$ cat src/rtl/muldiv_sched.sv
// Execute-stage scheduler for multi-cycle MULT/MULTU/DIV/DIVU and the HI/LO register pair.
// State | meaning: IDLE accept ops, MTHI/MTLO | MUL multiply countdown | DIV restoring divide | DONE commit pulse
module muldiv_sched #(
  parameter int WIDTH   = 32,
  parameter int MUL_LAT = 3
) (
  input  logic             clk,
  input  logic             reset,
  input  logic             start,
  input  logic [2:0]       op,
  input  logic [WIDTH-1:0] src_a,
  input  logic [WIDTH-1:0] src_b,
  input  logic             flush,
  output logic             stall_req,
  output logic             done,
  output logic [WIDTH-1:0] hi,
  output logic [WIDTH-1:0] lo
);

  localparam int CNT_MAX = (WIDTH > MUL_LAT) ? WIDTH : MUL_LAT;
  localparam int CNT_W   = $clog2(CNT_MAX);

  typedef enum logic [1:0] {IDLE, MUL, DIV, DONE} stateT;

  stateT              state, nextState;
  logic [CNT_W-1:0]   counter;
  logic [WIDTH-1:0]   opA, opB, remReg;
  logic               mulSigned, negQuot, negRem, divZero;

  logic               accept, isMul, isDiv, signedDiv, aNeg, bNeg, counterZero;
  logic [WIDTH-1:0]   absA, absB;
  logic [2*WIDTH-1:0] extA, extB, product;
  logic [WIDTH:0]     shifted, diff;
  logic               qBit;
  logic [WIDTH-1:0]   nextQ, nextRem, quotFix, remFix, rawDividend;

  assign accept      = (state == IDLE) && start && !flush;
  assign isMul       = (op == 3'd1) || (op == 3'd2);
  assign isDiv       = (op == 3'd3) || (op == 3'd4);
  assign signedDiv   = (op == 3'd3);
  assign aNeg        = signedDiv && src_a[WIDTH-1];
  assign bNeg        = signedDiv && src_b[WIDTH-1];
  assign absA        = aNeg ? -src_a : src_a;
  assign absB        = bNeg ? -src_b : src_b;
  assign counterZero = (counter == '0);

  // Sign-extending both operands to 2*WIDTH lets one multiplier serve MULT and MULTU.
  assign extA    = {{WIDTH{mulSigned & opA[WIDTH-1]}}, opA};
  assign extB    = {{WIDTH{mulSigned & opB[WIDTH-1]}}, opB};
  assign product = extA * extB;

  // One restoring step: opA shifts the dividend out MSB-first and collects quotient bits.
  assign shifted     = {remReg, opA[WIDTH-1]};
  assign diff        = shifted - {1'b0, opB};
  assign qBit        = !diff[WIDTH];
  assign nextRem     = qBit ? diff[WIDTH-1:0] : shifted[WIDTH-1:0];
  assign nextQ       = {opA[WIDTH-2:0], qBit};
  assign quotFix     = negQuot ? -nextQ : nextQ;
  assign remFix      = negRem ? -nextRem : nextRem;
  assign rawDividend = negRem ? -opA : opA;

  always_ff @(posedge clk or posedge reset) begin
    if (reset) state <= IDLE;
    else       state <= nextState;
  end

  always_comb begin
    nextState = state;
    stall_req = 1'b0;
    done      = 1'b0;
    case (state)
      IDLE: begin
        stall_req = start && (isMul || isDiv) && !flush;
        if (accept && isMul)      nextState = MUL;
        else if (accept && isDiv) nextState = DIV;
      end
      MUL, DIV: begin
        stall_req = 1'b1;
        if (flush)            nextState = IDLE;
        else if (counterZero) nextState = DONE;
      end
      DONE: begin
        done      = 1'b1;
        nextState = IDLE;
      end
      default: nextState = IDLE;
    endcase
  end

  always_ff @(posedge clk or posedge reset) begin
    if (reset) begin
      counter   <= '0;
      opA       <= '0;
      opB       <= '0;
      remReg    <= '0;
      mulSigned <= 1'b0;
      negQuot   <= 1'b0;
      negRem    <= 1'b0;
      divZero   <= 1'b0;
      hi        <= '0;
      lo        <= '0;
    end else begin
      case (state)
        IDLE: begin
          if (accept) begin
            if (isMul) begin
              opA       <= src_a;
              opB       <= src_b;
              mulSigned <= (op == 3'd1);
              counter   <= CNT_W'(MUL_LAT - 2);
            end else if (isDiv) begin
              opA     <= absA;
              opB     <= absB;
              remReg  <= '0;
              negQuot <= aNeg ^ bNeg;
              negRem  <= aNeg;
              divZero <= (src_b == '0);
              counter <= CNT_W'(WIDTH - 1);
            end else if (op == 3'd5) begin
              hi <= src_a;
            end else if (op == 3'd6) begin
              lo <= src_a;
            end
          end
        end
        MUL: begin
          if (!flush) begin
            if (counterZero) {hi, lo} <= product;
            else             counter  <= counter - 1'b1;
          end
        end
        DIV: begin
          if (!flush) begin
            // A zero divisor idles the datapath so the dividend survives for HI.
            if (!divZero) begin
              opA    <= nextQ;
              remReg <= nextRem;
            end
            if (counterZero) begin
              if (divZero) begin
                lo <= '1;
                hi <= rawDividend;
              end else begin
                lo <= quotFix;
                hi <= remFix;
              end
            end else begin
              counter <= counter - 1'b1;
            end
          end
        end
        default: ;
      endcase
    end
  end

endmodule
$ cat config.mk
export PLATFORM = ihp-sg13g2
export DESIGN_NAME = muldiv_sched
export DESIGN_NICKNAME = d
export VERILOG_FILES = /design/src/rtl/muldiv_sched.sv
export SDC_FILE = /design/constraint.sdc
export NUM_CORES = 2
export LEC_CHECK = 0
export BUFFER_PORTS_ARGS = -buffer_cell sg13g2_buf_2
export CORE_AREA = 22 22 672 675
export CTS_CLUSTER_SIZE = 7
export DETAILED_ROUTE_END_ITERATION = 16
export DIE_AREA = 0 0 694 697
export PLACE_DENSITY_LB_ADDON = 0.15
export SLEW_MARGIN = 20
export SYNTH_ARGS = -nofsm -noshare
export SYNTH_HDL_FRONTEND = slang
export SYNTH_SLANG_ARGS = --single-unit
export TNS_END_PERCENT = 5
$ cat constraint.sdc
create_clock -name clk -period 7.5 [get_ports clk]
set_input_delay 2.25 -clock clk [delete_from_list [all_inputs] [get_ports clk]]
set_output_delay 2.25 -clock clk [all_outputs]
set_load 0.1 [all_outputs]
==> results.yml <==
global_routing:
  antenna_found_initial: 13
  first_global_vias: 70900
  grt_first_pass_wirelength_um: 523000
  grt_usage_pct: 9.26
  grt-ovfl-total: 0
  grt_max_degree: 17
die:
  nWellTaps: 0
  coreArea_um2: 423000
  dieArea_um2: 484000
  initial_core_util_pct: 29.9
  die_w_um: 694
  die_y_um: 697
  placementRows: 172
  num_io_pins: 137
clock_tree:
  cts_buffers: 49
  cts_hold_buf: 0
  clk_latency_ns: 0.34
  clkTransAtPathRegs_ns: 0.02
  cts.sinks: 171
  cts_buffer_depth: 3
  htreeDepth: 5
  cts_tree: "built"
  root_buffer: "buf_16"
final_layout:
  final_area_um2: 123000
  layout_commonest_cell: "nand2_1"
  final_cell_mix: "nand2_1 (1,969), xnor2_1 (1,836), o21ai_1 (1,277)"
  drive_gt1_share_pct: 3.80
  final_nets: 11600
  synthToLayoutAreaGrowth_pct: -2.23
setup_path:
  cp_max_fo: 8
  cpMaxStageDelayCell: "dfrbpq_1"
  crit_buf_inv: 6
  critPathRequiredTime_ns: 7.70
  path_delay_family: "compound AO/OA/AOI/OAI gates"
  critical_path_arrival_ns: 7.08
  crit_path_start_kind: "register"
  cp-end-kind: "register"
  path_class: "reg -> reg"
  max_stage_delay_ns: 0.37
drt:
  drc: 0
  dr.pass1.iters: 5
  wire_per_inst_um: 31.2
  ant_nets: 0
  drt_wl_total_um: 360000
  drtIter0Drc: 4164
  routed_via_density: 6.40
  vias: 73800
placement:
  gp_congestion: 0.500
  dp_slack_ns: 0.363
  place_area_um2: 121000
  dp_hpwl_um: 316000
  portBuffers: 136
synthesis:
  synth_comb_area_leader: "simple AND/OR/NAND/NOR gates"
  synth_cells: 11600
  synthFlopType: "dfrbpq_1"
  syn_nets: 11700
  synth_seq_cells: 171
  synth-xor-area-share_pct: 28.6
  avgSynthCellArea_um2: 10.9
  synth_cell_types: 41
  synth_compound_area_share_pct: 20.5
  synth-simple-area-share_pct: 30.0
  yosys_warnings: 1
  synth_area_um2: 126000
  yosys-mux-area-fraction_pct: 0.691
  synth-seq-area-share_pct: 6.63
sta:
  skew_ns: 0.0370
  fin_crit_sh_pct: 91.8
  rsz0062_at_grt: "true"
  maxSlewHeadroom_pct: 69.5
  whs_ns: 0.282
  clock.fmax_ghz: 0.145
  hold_violations: 0
  setup_slack_ns: 0.615
  setup-violations-final: 0
  worst_pin_slew_ns: 0.765
  tns_ns: 0
  drv_fanout: 1
  period_needed_ns: 6.89
  drv_slew: 0
status:
  status: "finished, violations left"
  violations: "fanout limit"
flow_run:
  cap_violations: 0
worst_hold_path:
  hold_class: "reg -> reg"
==> cell type report <==
class                   instances  area, um^2
fillers                     29900      299000
multi-input cells            9720      101000
repair buffers               1264       10300
flip-flops and latches        171        8380
clock buffers                  49        2220
inverters                     311        1700
clock inverters                11        59.9
diodes                          1        5.44
==> worst paths after layout <==
| kind | start | to | slack [ns] | cells past startpoint |
|---|---|---|---|---|
| min in group asynchronous | reset | hi[16] | 2.45 | 3 |
| worst min register to register | hi[10] | hi[10] | 0.28 | 2 |
| worst max-delay path | opB[10] | hi[28] | 0.61 | 43 |
| max in group asynchronous | reset | opB[15] | 3.95 | 6 |
| worst min-delay path | hi[10] | hi[10] | 0.28 | 2 |
| worst max register to register | opB[10] | hi[28] | 0.61 | 43 |
==> repair_timing <==
action,in CTS,in global routing
gates resized for setup,0,10
setup endpoints to repair,0,10
setup buffers,0,53
==> metal layers <==
metal,vias up,wire [um],GRT usage [%]
Metal3,1623,162000,15.3
Metal4,22,13500,0.222
Metal5,-,152,0.00415
Metal2,34500,184000,22.1
Metal1,37700,-,-
==> worst min-delay path, delay by kind of cell (launching register included) <==
family,cells,cell delay [ns]
compound gates,1,0.04
simple gates,1,0.04
flops,1,0.17
==> Yosys cell counts, drive strengths merged (249+ instances only) <==
cell | count | area [um^2]
xor2 | 654 | 9490
nand2 | 1982 | 14400
or2 | 249 | 2260
o21ai | 1277 | 11600
nand4 | 252 | 2740
inv | 311 | 1700
xnor2 | 1836 | 26600
a22oi | 317 | 3440
nor2 | 787 | 5730
buf | 1414 | 15400
and2 | 266 | 2410
nand2b | 255 | 2320
a21oi | 709 | 6520
==> cells by family (layout without fill, tap and decap cells) <==
kind of cell / Yosys count / in the layout
AO/OA/AOI/OAI: 2636 / 2636
XOR/XNOR: 2490 / 2490
buffers and inverters: 1725 / 1635
flip-flops: 171 / 171
multiplexers: 47 / 47
other: 0 / 1
AND/OR/NAND/NOR: 4547 / 4547
==> state kept, by name, indices dropped and copies added, names as in the netlist <==
signal and flops:
lo 32, counter 5, negQuot 1, remReg 32
state 2, opA 32, divZero 1, hi 32
opB 32, mulSigned 1, negRem 1
==> through the flow <==
step | util, % | instances
6_report | 29.2 | 11500
3_5_place_dp | 28.6 | 11400
4_1_cts | 29.1 | 11500
5_1_grt | 29.2 | 11500
3_3_place_gp | 28.6 | 11400
2_1_floorplan | - | 11600
Power is not shown: default switching activity piles up to over one toggle a cycle in this logic, so the estimate is an artifact.
